`src/rtl/recover_2n_ctrl.sv`:
```
// recover_2n_ctrl: read sequencer for the 2N-point recovery datapath.
// Walks the two N-point CFFT result buffers (x1/x2 share addresses) with
// two column-1-only head beats followed by paired column-1/column-2 beats,
// and delays the beat indices by RD_LAT enabled cycles so they line up with
// buffer read data. A downstream stall freezes the whole schedule.
// Optional feature macro: RECOVER_CTRL_PERF_EN adds a saturating stall_cnt.
module recover_2n_ctrl #(
  parameter int N_POINTS = 8192,
  parameter int LANES    = 4,
  parameter int RD_LAT   = 1,
  parameter int IDX_W    = 11
) (
  input  logic             clk,
  input  logic             rst,
  input  logic             start,
  output logic             start_rdy,
  input  logic             stall,
  output logic             rd_en,
  output logic [IDX_W-1:0] rd_addr_c1,
  output logic [IDX_W-1:0] rd_addr_c2,
  output logic             rd_c2_en,
  output logic             dp_valid,
  output logic [IDX_W-1:0] dp_index_col_1,
  output logic [IDX_W-1:0] dp_index_col_2,
  output logic             dp_col2_vld,
  output logic             busy,
  output logic             done
`ifdef RECOVER_CTRL_PERF_EN
  ,
  output logic [15:0]      stall_cnt
`endif
);

  localparam int               WORDS      = N_POINTS / LANES;
  // Last beat counter value of a frame: beats 0..WORDS/2 inclusive.
  localparam logic [IDX_W:0]   LAST_B     = (IDX_W+1)'(WORDS / 2);
  localparam logic [IDX_W:0]   B_ONE      = (IDX_W+1)'(1);
  localparam logic [IDX_W-1:0] A_ONE      = IDX_W'(1);
  localparam logic [1:0]       DRAIN_LAST = 2'(RD_LAT - 1);

  typedef enum logic [2:0] {
    S_IDLE  = 3'd0,
    S_HEAD  = 3'd1,
    S_BODY  = 3'd2,
    S_DRAIN = 3'd3,
    S_DONE  = 3'd4
  } state_t;

  state_t           state_q;
  logic [IDX_W:0]   b_q;
  logic [1:0]       drain_q;
  logic             busy_q;
  logic             done_q;
  logic             start_rdy_q;

  // Issue-side beat decode (current cycle, gated by stall).
  logic             issue;
  logic [IDX_W-1:0] base;
  logic [IDX_W-1:0] iss_c1;
  logic [IDX_W-1:0] iss_c2;
  logic             iss_c2en;

  // Delay pipeline carrying the beat towards the datapath.
  logic             pv_q   [RD_LAT];
  logic [IDX_W-1:0] pc1_q  [RD_LAT];
  logic [IDX_W-1:0] pc2_q  [RD_LAT];
  logic             pc2v_q [RD_LAT];

  // Decode the beat issued this cycle from state and beat counter.
  always_comb begin
    issue    = 1'b0;
    iss_c1   = '0;
    iss_c2   = '0;
    iss_c2en = 1'b0;
    base     = b_q[IDX_W-1:0] - A_ONE;
    case (state_q)
      S_HEAD: begin
        if (!stall) begin
          issue  = 1'b1;
          iss_c1 = b_q[IDX_W-1:0];
        end else begin
          issue  = 1'b0;
        end
      end
      S_BODY: begin
        if (!stall) begin
          issue    = 1'b1;
          iss_c1   = base << 1'b1;
          iss_c2   = (base << 1'b1) | A_ONE;
          iss_c2en = 1'b1;
        end else begin
          issue    = 1'b0;
        end
      end
      default: begin
        issue = 1'b0;
      end
    endcase
  end

  // Frame sequencer: state, beat counter, drain counter and status flags.
  always_ff @(posedge clk) begin
    if (rst) begin
      state_q     <= S_IDLE;
      b_q         <= '0;
      drain_q     <= 2'd0;
      busy_q      <= 1'b0;
      done_q      <= 1'b0;
      start_rdy_q <= 1'b1;
    end else begin
      case (state_q)
        S_IDLE: begin
          if (start) begin
            state_q     <= S_HEAD;
            b_q         <= '0;
            drain_q     <= 2'd0;
            busy_q      <= 1'b1;
            start_rdy_q <= 1'b0;
          end
        end
        S_HEAD: begin
          if (!stall) begin
            b_q <= b_q + B_ONE;
            if (b_q == B_ONE) begin
              state_q <= S_BODY;
            end
          end
        end
        S_BODY: begin
          if (!stall) begin
            if (b_q == LAST_B) begin
              state_q <= S_DRAIN;
              drain_q <= 2'd0;
            end else begin
              b_q <= b_q + B_ONE;
            end
          end
        end
        S_DRAIN: begin
          // Wait for RD_LAT advancing cycles so the pipeline empties.
          if (!stall) begin
            if (drain_q == DRAIN_LAST) begin
              state_q <= S_DONE;
              done_q  <= 1'b1;
            end else begin
              drain_q <= drain_q + 2'd1;
            end
          end
        end
        S_DONE: begin
          // Stall is ignored here; start in this cycle is not accepted.
          state_q     <= S_IDLE;
          done_q      <= 1'b0;
          busy_q      <= 1'b0;
          start_rdy_q <= 1'b1;
        end
        default: begin
          state_q     <= S_IDLE;
          b_q         <= '0;
          drain_q     <= 2'd0;
          busy_q      <= 1'b0;
          done_q      <= 1'b0;
          start_rdy_q <= 1'b1;
        end
      endcase
    end
  end

  // Index delay line; advances only on non-stalled cycles so the beat at
  // the datapath output is re-presented after a stall.
  always_ff @(posedge clk) begin
    if (rst) begin
      for (int i = 0; i < RD_LAT; i++) begin
        pv_q[i]   <= 1'b0;
        pc1_q[i]  <= '0;
        pc2_q[i]  <= '0;
        pc2v_q[i] <= 1'b0;
      end
    end else if (!stall) begin
      pv_q[0]   <= issue;
      pc1_q[0]  <= iss_c1;
      pc2_q[0]  <= iss_c2;
      pc2v_q[0] <= iss_c2en;
      for (int i = 1; i < RD_LAT; i++) begin
        pv_q[i]   <= pv_q[i-1];
        pc1_q[i]  <= pc1_q[i-1];
        pc2_q[i]  <= pc2_q[i-1];
        pc2v_q[i] <= pc2v_q[i-1];
      end
    end
  end

  assign rd_en          = issue;
  assign rd_addr_c1     = iss_c1;
  assign rd_addr_c2     = iss_c2;
  assign rd_c2_en       = iss_c2en;
  assign dp_valid       = pv_q[RD_LAT-1] & ~stall;
  assign dp_index_col_1 = pc1_q[RD_LAT-1];
  assign dp_index_col_2 = pc2_q[RD_LAT-1];
  assign dp_col2_vld    = pc2v_q[RD_LAT-1];
  assign busy           = busy_q;
  assign done           = done_q;
  assign start_rdy      = start_rdy_q;

`ifdef RECOVER_CTRL_PERF_EN
  logic [15:0] stall_cnt_q;

  // Saturating count of stalled busy cycles, restarted per accepted frame.
  always_ff @(posedge clk) begin
    if (rst) begin
      stall_cnt_q <= 16'd0;
    end else if (state_q == S_IDLE && start) begin
      stall_cnt_q <= 16'd0;
    end else if (busy_q && stall && stall_cnt_q != 16'hFFFF) begin
      stall_cnt_q <= stall_cnt_q + 16'd1;
    end
  end

  assign stall_cnt = stall_cnt_q;
`endif

endmodule

```
`config.mk`:
```
export PLATFORM = ihp-sg13g2
export DESIGN_NAME = recover_2n_ctrl
export DESIGN_NICKNAME = d
export VERILOG_FILES = /design/src/rtl/recover_2n_ctrl.sv
export SDC_FILE = /design/constraint.sdc
export NUM_CORES = 1
export LEC_CHECK = 0
export ABC_AREA = 0
export BUFFER_PORTS_ARGS = -buffer_cell sg13g2_buf_4
export CAP_MARGIN = 20
export CORE_MARGIN = 35
export CORE_UTILIZATION = 41
export DETAILED_ROUTE_END_ITERATION = 16
export PLACE_DENSITY = 0.68
export SYNTH_ARGS = -nofsm -noshare
export SYNTH_HDL_FRONTEND = slang
export SYNTH_SLANG_ARGS = --single-unit
```
`constraint.sdc`:
```
create_clock -name clk -period 1.58 [get_ports clk]
set_clock_uncertainty 0.15 [all_clocks]
set_input_delay 0.316 -clock clk [delete_from_list [all_inputs] [get_ports clk]]
set_output_delay 0.316 -clock clk [all_outputs]
set_load 0.05 [all_outputs]
```
== Yosys cells after proc, flatten, opt, wreduce, memory -nomap -nowiden ==
Memories as Yosys holds them, arrays and structs flattened.
Cells that the tools add are included.
Cells by class
  bitwise logic cells: 6
  muxes and demuxes: 46
  equal/unequal tests: 15
  $add $sub $neg: 3
  reductions and logical operators: 16
Operators by type and width (count)
  2-to-1 mux 11 bit: 6
  2-to-1 mux 12 bit: 4
  one-hot mux 12 bit (4 select lines): 1
  one-hot mux 11 bit (2 select lines): 1
  OR reduction 11 bit: 2
  2-to-1 mux 3 bit: 7
  != test 2 bit, second input constant: 9
  2-to-1 mux 1 bit: 17
  adder 12 x 1 -> 12 bit, second input constant: 1
  == test 12 x 1 -> 1 bit, second input constant: 1
  == test 12 x 11 -> 1 bit, second input constant: 1
  one-hot mux 3 bit (4 select lines): 1
  2-to-1 mux 2 bit: 5
  subtractor 10 x 1 -> 10 bit, second input constant: 1
  one-hot mux 2 bit (4 select lines): 1
  AND reduction 7 bit: 1
  == test 3 x 2 -> 1 bit, second input constant: 2
  one-hot mux 1 bit (2 select lines): 3
  AND reduction 6 bit: 1
  OR reduction 2 bit: 3
  OR reduction 3 bit: 2
  inverter 1 bit: 5
  AND reduction 5 bit: 1
  == test 3 x 1 -> 1 bit, second input constant: 1
  other kinds (8): 9
Word-level totals
  word-level logic and storage cells: 96
  bits in writable memories: 24
  memories kept: 4
  output and inout bits: 51
  register bits after elaboration: 20
Memory list
  pc1_q: depth 1, bits a word 11, rd ports 1, clocked after memory_dff 0, write ports 1, line 65  | logic [IDX_W-1:0] pc1_q [RD_LAT];
  pc2_q: depth 1, bits a word 11, rd ports 1, clocked after memory_dff 0, write ports 1, line 66  | logic [IDX_W-1:0] pc2_q [RD_LAT];
  pc2v_q: depth 1, bits a word 1, rd ports 1, clocked after memory_dff 0, write ports 1, line 67  | logic pc2v_q [RD_LAT];
  pv_q: depth 1, bits a word 1, rd ports 1, clocked after memory_dff 0, write ports 1, line 64  | logic pv_q [RD_LAT];

== Logic depth before layout (Yosys ltp) ==
Gate-level depths: netlist of run 1.
  depth in word-level cells: 5
  mapped depth: 8
  gate-level depth less buffers: 7

== Worst setup path after synthesis of run 1 ==
Ideal clock, no wire load.
  kind: input -> output
  start point: input port stall
  end point: output port rd_addr_c1[3]
  stages on the path: 6
  arrival: 1442 ps
  path slack: -328 ps
  cell sequence: or2_1 buf_2 or2_1 buf_2 a21oi_1 a21o_1
On the way
  longest elaborated chain between the ends: 2
Ends and longest elaborated chain
  start, declared: line 17  | input logic stall,
  2-to-1 mux 11 bit (on tied branches): line 86, 78
  one-hot mux 11 bit (2 select lines) (*): line 76  | case (state_q)
  end, declared: line 19  | output logic [IDX_W-1:0] rd_addr_c1,
Every way passes the cells marked *; elsewhere a longest branch is shown, timed or not.

== Worst setup path after layout of run 1 ==
  start point: register b_q[3]
  end point: output port rd_addr_c1[7]
On the way
  longest elaborated chain between the ends: 3
Ends and longest elaborated chain
  start, declared: line 50  | logic [IDX_W:0] b_q;
  start signal, assigned: line 123  | b_q <= b_q + B_ONE;
  start signal, assigned: line 135  | b_q <= b_q + B_ONE;
  subtractor 10 x 1 -> 10 bit: line 75  | base = b_q[IDX_W-1:0] - A_ONE;
  2-to-1 mux 11 bit: line 86  | if (!stall) begin
  one-hot mux 11 bit (2 select lines): line 76
Every way passes these cells.

==> metrics.txt, run 1 <==
# TYPE chip_impl_metric gauge
chip_impl_metric{name="critPathArrivalTime",unit="ps"} 1320
chip_impl_metric{name="p_clk_frac",unit=""} 0.221
chip_impl_metric{name="initial_drc_count",unit=""} 108
chip_impl_metric{name="postSynthAreaPerCell",unit="µm²"} 15.16
chip_impl_metric{name="tap_cells",unit=""} 0
chip_impl_metric{name="gr-usage-all-layers",unit=""} 0.05126
chip_impl_metric{name="power.sequential.fraction",unit=""} 0.683
chip_impl_info{name="crit_path_cell_trace",value="or3_2 -> buf_8 -> or2_2 -> or2_1 -> a21o_1 -> inv_2 -> a21o_2 -> buf_8"} 1
chip_impl_metric{name="fillerInstances",unit=""} 582
chip_impl_metric{name="postSynthCellCount",unit=""} 303
chip_impl_metric{name="io_buffer_count",unit=""} 54
chip_impl_metric{name="drv_fanout",unit=""} 0
chip_impl_metric{name="layout.nets",unit=""} 465
chip_impl_metric{name="fp-row-count",unit=""} 27
chip_impl_metric{name="post_route_setup_tns",unit="ps"} -1885
chip_impl_metric{name="viasPerCell",unit=""} 5.583
chip_impl_info{name="synthDominantAreaCellType",value="sg13g2_dfrbpq_1"} 1
chip_impl_info{name="ys_top_cells_by_count",value="sg13g2_dfrbpq_1 (44), sg13g2_nor2_1 (37), sg13g2_a21oi_1 (33)"} 1
chip_impl_metric{name="layout.area.seq",unit="µm²"} 2165
chip_impl_metric{name="layout-drive-gt1-share",unit=""} 0.2613
chip_impl_metric{name="ir_worst_vdd",unit="mV"} 5.394
chip_impl_metric{name="design.portCount",unit=""} 55
chip_impl_info{name="critical-path-top-cell-by-count",value="sg13g2_buf_8"} 1
chip_impl_metric{name="core-area",unit="µm²"} 10780
chip_impl_metric{name="fmax",unit="MHz"} 561.0
chip_impl_info{name="startpoint_type",value="register"} 1
chip_impl_metric{name="swShare",unit=""} 0.1850
chip_impl_metric{name="synth.ff_latch_count",unit=""} 44
chip_impl_metric{name="power.density",unit="nW/µm²"} 336.3
chip_impl_metric{name="yosysSeqAreaShare",unit=""} 0.4692
chip_impl_metric{name="ant_nets",unit=""} 0
chip_impl_info{name="status",value="complete, but fails checks"} 1
chip_impl_metric{name="syn-cell-area",unit="µm²"} 4594
chip_impl_metric{name="comb_power_share",unit=""} 0.096
chip_impl_info{name="setup_repair_after_global_routing_missed_its_margin",value="yes"} 1
chip_impl_metric{name="ys.warnings.count",unit=""} 1
chip_impl_metric{name="fin_hold_ws",unit="ps"} 100.5
chip_impl_metric{name="max_cap_viol_count",unit=""} 0
chip_impl_metric{name="drv_slew",unit=""} 0
chip_impl_info{name="cts_root_buf",value="sg13g2_buf_4"} 1
chip_impl_metric{name="place.detailed.hpwl",unit="µm"} 9322
chip_impl_info{name="crit_type",value="register to primary output"} 1
chip_impl_metric{name="synthDominantCellAreaShare",unit=""} 0.4692
chip_impl_metric{name="postCtsHoldBufs",unit=""} 0
chip_impl_metric{name="route.detailed.wl_per_inst",unit="µm"} 25.21
chip_impl_info{name="critical-path-slowest-cell",value="sg13g2_or3_2"} 1
chip_impl_metric{name="crit_path_max_fanout",unit=""} 3
chip_impl_info{name="tritoncts",value="done"} 1
chip_impl_info{name="violations",value="negative setup slack"} 1
chip_impl_metric{name="synthToLayoutAreaGrowth",unit="%"} 44.12
chip_impl_metric{name="gp_congestion",unit=""} 0.5350
chip_impl_metric{name="netlist-cell-type-count",unit=""} 35
chip_impl_metric{name="ctsLongestPathBuffers",unit=""} 2
chip_impl_metric{name="final_hold_viol_count",unit=""} 0
chip_impl_metric{name="initial_core_util",unit=""} 0.4263
chip_impl_metric{name="y_dimension_of_the_die",unit="µm"} 175.9
chip_impl_metric{name="multi_input_combinational_cell_area",unit="µm²"} 2183
chip_impl_info{name="holdCritPathClass",value="primary input to register"} 1
chip_impl_metric{name="die_area",unit="µm²"} 30930
chip_impl_metric{name="maximum_number_of_pins_on_one_net_before_global_route_repair",unit=""} 9
chip_impl_metric{name="num_antenna_cells",unit=""} 0
chip_impl_metric{name="clk_pin_slew_worst_paths",unit="ps"} 50
chip_impl_metric{name="grt_first_pass_wirelength",unit="µm"} 17940
chip_impl_metric{name="setup_ws",unit="ps"} -202.6
chip_impl_metric{name="timing_worst_slew_pin_value",unit="ps"} 318.7
chip_impl_metric{name="post-route-min-period",unit="ps"} 1783
chip_impl_metric{name="crit_required",unit="ps"} 1110
chip_impl_metric{name="post-place-ws",unit="ps"} -39.50
chip_impl_metric{name="power.switching",unit="µW"} 412.1
chip_impl_metric{name="die_w",unit="µm"} 175.9
chip_impl_info{name="synth-main-ff-cell",value="sg13g2_dfrbpq_1"} 1
chip_impl_metric{name="worstSkewPairLatency",unit="ps"} 240
chip_impl_metric{name="critical-path-max-stage-delay",unit="ps"} 220
chip_impl_metric{name="setup_violations",unit=""} 15
chip_impl_metric{name="drtPass1Iterations",unit=""} 4
chip_impl_metric{name="fin_crit_sh",unit=""} 1.128
chip_impl_metric{name="number_of_sinks_on_the_clock_net",unit=""} 44
chip_impl_metric{name="cell_internal_pwr",unit="mW"} 1.814
chip_impl_metric{name="overflow",unit=""} 0
chip_impl_metric{name="grt_pass1_vias",unit=""} 2643
chip_impl_info{name="worst_setup_path_end_kind",value="primary output"} 1
chip_impl_metric{name="route.final.wire_length",unit="µm"} 11670
chip_impl_info{name="yosysMostFrequentCell",value="sg13g2_dfrbpq_1"} 1
chip_impl_metric{name="initial_antenna_violation_count",unit=""} 0
chip_impl_metric{name="h-tree-depth",unit=""} 3
chip_impl_metric{name="power.static_leakage",unit="nW"} 308.4
chip_impl_info{name="netlist_top_cells_area",value="sg13g2_dfrbpq_1 (47%), sg13g2_a21oi_1 (6.5%), sg13g2_nor2_1 (5.8%)"} 1
chip_impl_metric{name="numCtsBuffers",unit=""} 9
chip_impl_metric{name="timing.max_slew.rel_slack",unit=""} 0.8729
chip_impl_metric{name="via_count",unit=""} 2585
chip_impl_metric{name="drc_errors",unit=""} 0
-- layout make-up --
| cell class | instances | area share |
|---|---|---|
| tie cells | 44 | 0.04823 |
| flip-flops and latches | 44 | 0.3269 |
| repair buffers | 128 | 0.2549 |
| clock buffers | 9 | 0.01973 |
| multi-input cells | 214 | 0.3297 |
| inverters | 20 | 0.01726 |
| clock inverters | 4 | 0.003289 |
-- worst paths after layout --
| check | startpoint | to | slack (ps) | cells after the start |
|---|---|---|---|---|
| max | b_q[3] | rd_addr_c1[7] | -200 | 8 |
| min | rst | pc1_q[0][9] | 100 | 2 |
| max reg2reg | b_q[4] | b_q[10] | 150 | 6 |
| min reg2reg | done | done | 150 | 2 |
-- power by group through the flow --
stage	clock (mW)	sequential, mW	combinational, mW
after detailed placement	0	1.54	0.187
after global routing	0.553	1.52	0.234
after global placement	0	1.54	0.185
after CTS	0.500	1.52	0.204
final	0.491	1.52	0.215
after floorplan	0	1.55	0.114
-- metal layers --
layer,global-route usage,vias up,routed length [µm]
Metal5,0,-,20
Metal3,0.08344,52,5287
Metal2,0.1259,1177,6104
Metal4,0,4,258
Metal1,-,1352,-
-- per-stage QoR --
stage | cell area [µm²] | std cells | util | power [mW]
6_report | 6621 | 463 | 0.6143 | 2.227
5_1_grt | 6621 | 463 | 0.6143 | 2.306
4_1_cts | 6447 | 460 | 0.5981 | 2.224
3_5_place_dp | 5958 | 432 | 0.5529 | 1.727
3_3_place_gp | 5958 | 432 | 0.5529 | 1.726
2_1_floorplan | 4997 | 346 | - | 1.665
-- cell families after synthesis --
kind of cell	Yosys count	share of synthesized area
AOI/OAI and AO/OA	81	0.1824
and+or+nand+nor	126	0.2492
DFF	44	0.4692
buffers and inverters	44	0.07386
xor gates and xnor gates	5	0.01580
other	1	0.001580
muxes	2	0.007899
-- registers in the layout, summed over array words and instances, names as in the netlist --
signal     flops
busy           1
pc1_q         11
drain_q        2
done           1
b_q           12
state_q        3
pc2_q         11
start_rdy      1
pc2v_q         1
pv_q           1
-- worst max-delay path, delay by kind of cell (launching register included) --
family / cells / cell delay [ps]
AO/OA/AOI/OAI: 2 / 220
buffers and inverters: 3 / 230
AND/OR/NAND/NOR: 3 / 450
flip-flops: 1 / 190
-- placed cells by master, fill, tap and decap left out, types with 2 or more instances in the layout --
cell             count
sg13g2_a21o_1        5
sg13g2_a21o_2        9
sg13g2_a21oi_1      29
sg13g2_a21oi_2       4
sg13g2_a221oi_1      8
sg13g2_a22oi_1       5
sg13g2_and2_1        5
sg13g2_and3_1        2
sg13g2_buf_1        56
sg13g2_buf_16        2
sg13g2_buf_2         8
sg13g2_buf_4        47
sg13g2_buf_8        24
sg13g2_dfrbpq_1     39
sg13g2_dfrbpq_2      5
sg13g2_inv_1        21
sg13g2_inv_2         3
sg13g2_mux2_1        2
sg13g2_nand2_1      15
sg13g2_nand2b_1      3
sg13g2_nand3_1      12
sg13g2_nand3b_1      4
sg13g2_nand4_1       6
sg13g2_nor2_1       32
sg13g2_nor2_2        6
sg13g2_nor2b_1       6
sg13g2_nor3_1        8
sg13g2_nor3_2        5
sg13g2_nor4_1        3
sg13g2_o21ai_1      21
sg13g2_or2_1         7
sg13g2_or2_2         2
sg13g2_or3_1         3
sg13g2_tiehi        44
sg13g2_xnor2_1       4
-- what timing repair did --
action	4_1_cts	5_1_grt
gates cloned	0	0
endpoints found under the setup margin	18	21
resized for setup	33	17
setup buffers	15	4
pin swaps	11	14
(Power assumes the default switching activity.)
==> run 2, diff against run 1 <==
--- a/config.mk
+++ b/config.mk
@@ -9,9 +9,9 @@
 export BUFFER_PORTS_ARGS = -buffer_cell sg13g2_buf_4
 export CAP_MARGIN = 20
 export CORE_MARGIN = 35
-export CORE_UTILIZATION = 41
+export CORE_UTILIZATION = 25
 export DETAILED_ROUTE_END_ITERATION = 16
-export PLACE_DENSITY = 0.68
+export PLACE_DENSITY = 0.47
 export SYNTH_ARGS = -nofsm -noshare
 export SYNTH_HDL_FRONTEND = slang
 export SYNTH_SLANG_ARGS = --single-unit
==> metrics.txt, run 2 (synthesized netlist as in run 1, its figures left out) <==
# TYPE chip_impl_metric gauge
chip_impl_metric{name="gr-usage-all-layers",unit=""} 0.03954
chip_impl_metric{name="overflow",unit=""} 0
chip_impl_metric{name="fin_crit_sh",unit=""} 1.124
chip_impl_metric{name="largest_reg_flops",unit=""} 12
chip_impl_metric{name="route.final.wire_length",unit="µm"} 12640
chip_impl_metric{name="timing.max_slew.rel_slack",unit=""} 0.8827
chip_impl_metric{name="crit_path_max_fanout",unit=""} 3
chip_impl_metric{name="post-place-ws",unit="ps"} -46.41
chip_impl_metric{name="design.portCount",unit=""} 55
chip_impl_metric{name="number_of_sinks_on_the_clock_net",unit=""} 44
chip_impl_metric{name="drc_errors",unit=""} 0
chip_impl_metric{name="route.detailed.wl_per_inst",unit="µm"} 25.38
chip_impl_metric{name="timing_worst_slew_pin_value",unit="ps"} 294.1
chip_impl_info{name="cts_root_buf",value="sg13g2_buf_4"} 1
chip_impl_metric{name="final_hold_viol_count",unit=""} 0
chip_impl_info{name="holdCritPathClass",value="primary input to register"} 1
chip_impl_info{name="worst_setup_path_startpoint",value="b_q[2]"} 1
chip_impl_metric{name="die_area",unit="µm²"} 42250
chip_impl_metric{name="die_w",unit="µm"} 205.6
chip_impl_metric{name="numCtsBuffers",unit=""} 9
chip_impl_metric{name="num_antenna_cells",unit=""} 0
chip_impl_metric{name="worstSkewPairLatency",unit="ps"} 230
chip_impl_metric{name="crit_required",unit="ps"} 1110
chip_impl_metric{name="viasPerCell",unit=""} 5.283
chip_impl_metric{name="via_count",unit=""} 2631
chip_impl_metric{name="placed_area",unit="µm²"} 6093
chip_impl_metric{name="layoutNonFillerInstCount",unit=""} 498
chip_impl_info{name="setup_repair_after_global_routing_missed_its_margin",value="yes"} 1
chip_impl_metric{name="design_area",unit="µm²"} 6915
chip_impl_metric{name="initial_drc_count",unit=""} 109
chip_impl_metric{name="core-area",unit="µm²"} 17910
chip_impl_metric{name="power.static_leakage",unit="nW"} 727.3
chip_impl_metric{name="drv_slew",unit=""} 0
chip_impl_metric{name="tap_cells",unit=""} 0
chip_impl_metric{name="grt_pass1_vias",unit=""} 2781
chip_impl_metric{name="initial_core_util",unit=""} 0.2565
chip_impl_metric{name="ant_nets",unit=""} 0
chip_impl_metric{name="max_cap_viol_count",unit=""} 0
chip_impl_info{name="violations",value="negative setup slack"} 1
chip_impl_info{name="reg_top3",value="b_q x12, pc1_q x11, pc2_q x11"} 1
chip_impl_metric{name="fp-row-count",unit=""} 35
chip_impl_metric{name="y_dimension_of_the_die",unit="µm"} 205.6
chip_impl_metric{name="drv_fanout",unit=""} 0
chip_impl_metric{name="drtPass1Iterations",unit=""} 4
chip_impl_metric{name="postCtsHoldBufs",unit=""} 0
chip_impl_metric{name="place.detailed.hpwl",unit="µm"} 9966
chip_impl_metric{name="critPathArrivalTime",unit="ps"} 1310
chip_impl_metric{name="ctsLongestPathBuffers",unit=""} 2
chip_impl_info{name="final_common_cell",value="sg13g2_buf_1"} 1
chip_impl_metric{name="initial_antenna_violation_count",unit=""} 0
chip_impl_metric{name="h-tree-depth",unit=""} 3
chip_impl_info{name="largest_register",value="b_q"} 1
chip_impl_metric{name="gp_congestion",unit=""} 0.4957
chip_impl_metric{name="maximum_number_of_pins_on_one_net_before_global_route_repair",unit=""} 9
chip_impl_metric{name="power.density",unit="nW/µm²"} 322.3
chip_impl_metric{name="clk_pin_slew_worst_paths",unit="ps"} 40
chip_impl_metric{name="layout-drive-gt1-share",unit=""} 0.2490
chip_impl_metric{name="ir_worst_vdd",unit="mV"} 4.559
chip_impl_metric{name="post-route-min-period",unit="ps"} 1775
chip_impl_metric{name="place.detailed.instances",unit=""} 446
chip_impl_metric{name="fillerInstances",unit=""} 1180
chip_impl_info{name="final_cell_mix",value="sg13g2_buf_1 (83), sg13g2_buf_4 (47), sg13g2_tiehi (44), sg13g2_dfrbpq_1 (43), sg13g2_nor2_1 (32)"} 1
chip_impl_metric{name="synthToLayoutAreaGrowth",unit="%"} 50.51
chip_impl_info{name="worst_hold_startpoint",value="rst"} 1
chip_impl_info{name="startpoint_type",value="register"} 1
chip_impl_info{name="crit_type",value="register to primary output"} 1
chip_impl_metric{name="fmax",unit="MHz"} 563.3
chip_impl_metric{name="grt_first_pass_wirelength",unit="µm"} 18970
chip_impl_info{name="status",value="complete, but fails checks"} 1
chip_impl_metric{name="setup_ws",unit="ps"} -195.4
chip_impl_info{name="tritoncts",value="done"} 1
chip_impl_metric{name="io_buffer_count",unit=""} 54
chip_impl_metric{name="layout.nets",unit=""} 500
chip_impl_info{name="worst_setup_path_end_kind",value="primary output"} 1
chip_impl_metric{name="setup_violations",unit=""} 20
chip_impl_info{name="timing.rr.start",value="b_q[2]"} 1
-- run 2: changes by cell type in the layout (fill, tap and decap cells not counted), sizes merged --
| cell | previous run | this run |
|---|---|---|
| buf | 137 | 172 |
-- run 2: critical path: stages, from the launching register on --
cell             delay (ps)
sg13g2_dfrbpq_1         190
sg13g2_or3_1            200
sg13g2_buf_2            100
sg13g2_buf_1             70
sg13g2_nor3_2           100
sg13g2_nor2b_1           60
sg13g2_a21oi_2           80
sg13g2_inv_2             40
sg13g2_a21o_2           140
sg13g2_buf_8             90
-- run 2: worst paths after layout --
path	to	slack, ps	depth (start not counted)
worst max register to register	b_q[10]	40	7
worst min register to register	busy	150	2
worst min-delay path	b_q[2]	100	2
worst max-delay path	rd_addr_c1[10]	-200	9
-- run 2: metal layers --
layer / up-vias / wire [µm] / part of all wire / track usage
Metal4: 2 / 281 / 0.022 / 0
Metal5: - / 5 / 0.00040 / 0
Metal2: 1167 / 6845 / 0.54 / 0.09724
Metal1: 1432 / - / - / -
Metal3: 30 / 5505 / 0.44 / 0.06421
-- run 2: what timing repair did --
item / 4_1_cts / 5_1_grt
gates resized for setup: 27 / 21
setup endpoints to repair: 22 / 29
gates cloned: 0 / 0
setup buffers: 35 / 12
pin swaps: 16 / 8
-- run 2: stage by stage --
stage	util	hold slack (ps)	TNS [ps]	power, mW
final	0.3861	100.8	-2112	2.229
after global routing	0.3861	84.63	-4057	2.304
after CTS	0.3735	92.21	-2086	2.243
after detailed placement	0.3402	148.2	-364.7	1.740
after global placement	0.3402	132.0	-234.7	1.740
after floorplan	-	142.1	-339.1	1.665
-- run 2: area by class of cell --
cell class	count	area, µm²	share of cell area
multi-input cells	214	2174	0.3144
flip-flops and latches	44	2157	0.3120
repair buffers	163	1985	0.2871
tie cells	44	319.3	0.04618
clock buffers	9	130.6	0.01889
inverters	20	127.0	0.01837
clock inverters	4	21.77	0.003149
-- run 2: report_power, final --
| group | internal (mW) | switching, mW |
|---|---|---|
| Combinational | 0.0822 | 0.136 |
| Sequential | 1.51 | 0.00426 |
| Clock | 0.217 | 0.274 |
==> run 3, diff against run 2 <==
--- a/config.mk
+++ b/config.mk
@@ -8,10 +8,13 @@
 export ABC_AREA = 0
 export BUFFER_PORTS_ARGS = -buffer_cell sg13g2_buf_4
 export CAP_MARGIN = 20
+export CELL_PAD_IN_SITES_DETAIL_PLACEMENT = 1
+export CELL_PAD_IN_SITES_GLOBAL_PLACEMENT = 1
 export CORE_MARGIN = 35
 export CORE_UTILIZATION = 25
 export DETAILED_ROUTE_END_ITERATION = 16
-export PLACE_DENSITY = 0.47
+export PLACE_DENSITY = 0.56
+export SLEW_MARGIN = 0
 export SYNTH_ARGS = -nofsm -noshare
 export SYNTH_HDL_FRONTEND = slang
 export SYNTH_SLANG_ARGS = --single-unit
==> metrics.txt, run 3 (synthesized netlist as in run 1, its figures left out) <==
# TYPE chip_impl_metric gauge
chip_impl_metric{name="drtPass1Iterations",unit=""} 4
chip_impl_info{name="violations",value="negative setup slack"} 1
chip_impl_metric{name="setup_ws",unit="ps"} -204.3
chip_impl_metric{name="fp-row-count",unit=""} 35
chip_impl_metric{name="layoutNonFillerInstCount",unit=""} 495
chip_impl_metric{name="max_cap_viol_count",unit=""} 0
chip_impl_metric{name="initial_core_util",unit=""} 0.2565
chip_impl_metric{name="route.detailed.wl_per_inst",unit="µm"} 28.66
chip_impl_info{name="regToRegEndpoint",value="b_q[10]"} 1
chip_impl_metric{name="power.density",unit="nW/µm²"} 325.9
chip_impl_metric{name="crit_required",unit="ps"} 1110
chip_impl_info{name="final_common_cell",value="sg13g2_buf_1"} 1
chip_impl_metric{name="clk_pin_slew_worst_paths",unit="ps"} 50
chip_impl_metric{name="maximum_number_of_pins_on_one_net_before_global_route_repair",unit=""} 9
chip_impl_metric{name="fillerInstances",unit=""} 1305
chip_impl_info{name="worst_setup_path_startpoint",value="b_q[5]"} 1
chip_impl_metric{name="overflow",unit=""} 0
chip_impl_info{name="timing.rr.start",value="b_q[3]"} 1
chip_impl_metric{name="grt_pass1_vias",unit=""} 2871
chip_impl_metric{name="gr-usage-all-layers",unit=""} 0.04412
chip_impl_info{name="final_cell_mix",value="sg13g2_buf_1 (71), sg13g2_tiehi (44), sg13g2_dfrbpq_1 (41), sg13g2_buf_4 (41)"} 1
chip_impl_info{name="setup.worst_path.end",value="rd_addr_c1[8]"} 1
chip_impl_metric{name="crit_path_max_fanout",unit=""} 4
chip_impl_metric{name="via_count",unit=""} 2717
chip_impl_info{name="tritoncts",value="done"} 1
chip_impl_metric{name="synthToLayoutAreaGrowth",unit="%"} 51.74
chip_impl_metric{name="tap_cells",unit=""} 0
chip_impl_metric{name="ctsLongestPathBuffers",unit=""} 2
chip_impl_metric{name="place.detailed.instances",unit=""} 447
chip_impl_metric{name="number_of_sinks_on_the_clock_net",unit=""} 44
chip_impl_metric{name="grt_first_pass_wirelength",unit="µm"} 20740
chip_impl_metric{name="drv_slew",unit=""} 0
chip_impl_metric{name="fin_hold_ws",unit="ps"} 104.0
chip_impl_metric{name="ir_worst_vdd",unit="mV"} 5.486
chip_impl_metric{name="initial_antenna_violation_count",unit=""} 0
chip_impl_metric{name="h-tree-depth",unit=""} 3
chip_impl_metric{name="critPathArrivalTime",unit="ps"} 1320
chip_impl_info{name="setup_repair_after_global_routing_missed_its_margin",value="yes"} 1
chip_impl_info{name="crit_type",value="register to primary output"} 1
chip_impl_metric{name="timing.max_slew.rel_slack",unit=""} 0.8950
chip_impl_metric{name="post-route-min-period",unit="ps"} 1784
chip_impl_info{name="startpoint_type",value="register"} 1
chip_impl_metric{name="largest_reg_flops",unit=""} 12
chip_impl_metric{name="route.final.wire_length",unit="µm"} 14190
chip_impl_metric{name="io_buffer_count",unit=""} 54
chip_impl_metric{name="timing_worst_slew_pin_value",unit="ps"} 263.3
chip_impl_metric{name="power.static_leakage",unit="nW"} 688.2
chip_impl_metric{name="fin_crit_sh",unit=""} 1.129
chip_impl_info{name="largest_register",value="b_q"} 1
chip_impl_metric{name="drc_errors",unit=""} 0
chip_impl_metric{name="initial_drc_count",unit=""} 124
chip_impl_metric{name="place.detailed.hpwl",unit="µm"} 10990
chip_impl_info{name="cts_root_buf",value="sg13g2_buf_4"} 1
chip_impl_metric{name="ant_nets",unit=""} 0
chip_impl_info{name="status",value="complete, but fails checks"} 1
chip_impl_metric{name="layout-drive-gt1-share",unit=""} 0.2848
chip_impl_metric{name="worstSkewPairLatency",unit="ps"} 240
chip_impl_info{name="worst_setup_path_end_kind",value="primary output"} 1
chip_impl_metric{name="design.portCount",unit=""} 55
chip_impl_metric{name="drv_fanout",unit=""} 0
chip_impl_metric{name="core-area",unit="µm²"} 17910
chip_impl_metric{name="numCtsBuffers",unit=""} 9
chip_impl_metric{name="die_area",unit="µm²"} 42250
chip_impl_metric{name="y_dimension_of_the_die",unit="µm"} 205.6
chip_impl_metric{name="final_hold_viol_count",unit=""} 0
chip_impl_metric{name="setup_violations",unit=""} 16
chip_impl_metric{name="worst_r2r_path_depth",unit=""} 8
chip_impl_metric{name="fmax",unit="MHz"} 560.4
chip_impl_metric{name="die_w",unit="µm"} 205.6
chip_impl_metric{name="viasPerCell",unit=""} 5.489
chip_impl_info{name="reg_top3",value="b_q x12, pc1_q x11, pc2_q x11"} 1
chip_impl_metric{name="rrSetupSlack",unit="ps"} 20
chip_impl_metric{name="layout.nets",unit=""} 497
chip_impl_metric{name="gp_congestion",unit=""} 0.5089
chip_impl_info{name="holdCritPathClass",value="primary input to register"} 1
chip_impl_metric{name="num_antenna_cells",unit=""} 0
==> run 3: metrics by stage <==
stage | worst slack [ps] | TNS (ps) | util | instance area, µm² | power (mW)
2_1_floorplan | -59.58 | -339.1 | - | 4997 | 1.665
3_3_place_gp | -6.649 | -12.52 | 0.3414 | 6115 | 1.742
3_5_place_dp | -32.01 | -146.4 | 0.3414 | 6115 | 1.742
4_1_cts | -215.4 | -2067 | 0.3770 | 6751 | 2.287
5_1_grt | -300.4 | -3693 | 0.3893 | 6971 | 2.360
6_report | -204.3 | -1726 | 0.3893 | 6971 | 2.272
==> run 3: area by class of cell <==
| type | count | area (µm²) | area share |
|---|---|---|---|
| inverter | 20 | 119.8 | 0.01718 |
| clock inverter | 4 | 21.77 | 0.003123 |
| tie | 44 | 319.3 | 0.04581 |
| multi-input combinational | 214 | 2199 | 0.3155 |
| sequential | 44 | 2161 | 0.3100 |
| timing repair buffer | 160 | 2019 | 0.2897 |
| clock buffer | 9 | 130.6 | 0.01874 |
==> run 3: worst max-delay path, cell delays in order (launching register included) <==
cell and delay (ps):
sg13g2_dfrbpq_1 180, sg13g2_or3_2 230, sg13g2_nor3_2 130, sg13g2_buf_2 110
sg13g2_xnor2_1 110, sg13g2_nor2_2 60, sg13g2_a21o_2 160, sg13g2_buf_8 100
==> run 3: timing repair <==
action                     4_1_cts  5_1_grt
hold endpoints to repair         0        0
resized for setup               47       23
hold buffers                     0        0
cloned                           0        0
pin swaps                       16       15
setup buffers                   22       15
setup endpoints to repair       23       29
==> run 3: metal layers <==
| metal | routed length (µm) | GRT usage |
|---|---|---|
| Metal3 | 5962 | 0.06869 |
| Metal2 | 7989 | 0.1122 |
| Metal5 | 43 | 0 |
| Metal4 | 190 | 0 |
==> run 3: power breakdown <==
group | switching, mW | total, mW | internal [mW]
Clock | 0.306 | 0.524 | 0.218
Sequential | 0.00513 | 1.52 | 1.51
Combinational | 0.142 | 0.229 | 0.0874
Total | 0.452 | 2.27 | 1.82
==> run 3: worst min path at each step <==
| stage | cells past startpoint | slack, ps | endpoint | from |
|---|---|---|---|---|
| 6_report | 2 | 100 | b_q[1] | rst |
| 3_3_place_gp | 2 | 130 | busy | busy |
| 5_1_grt | 2 | 80 | b_q[1] | rst |
| 2_1_floorplan | 1 | 140 | drain_q[0] | drain_q[0] |
| 4_1_cts | 2 | 90 | b_q[1] | rst |
| 3_5_place_dp | 2 | 140 | done | done |
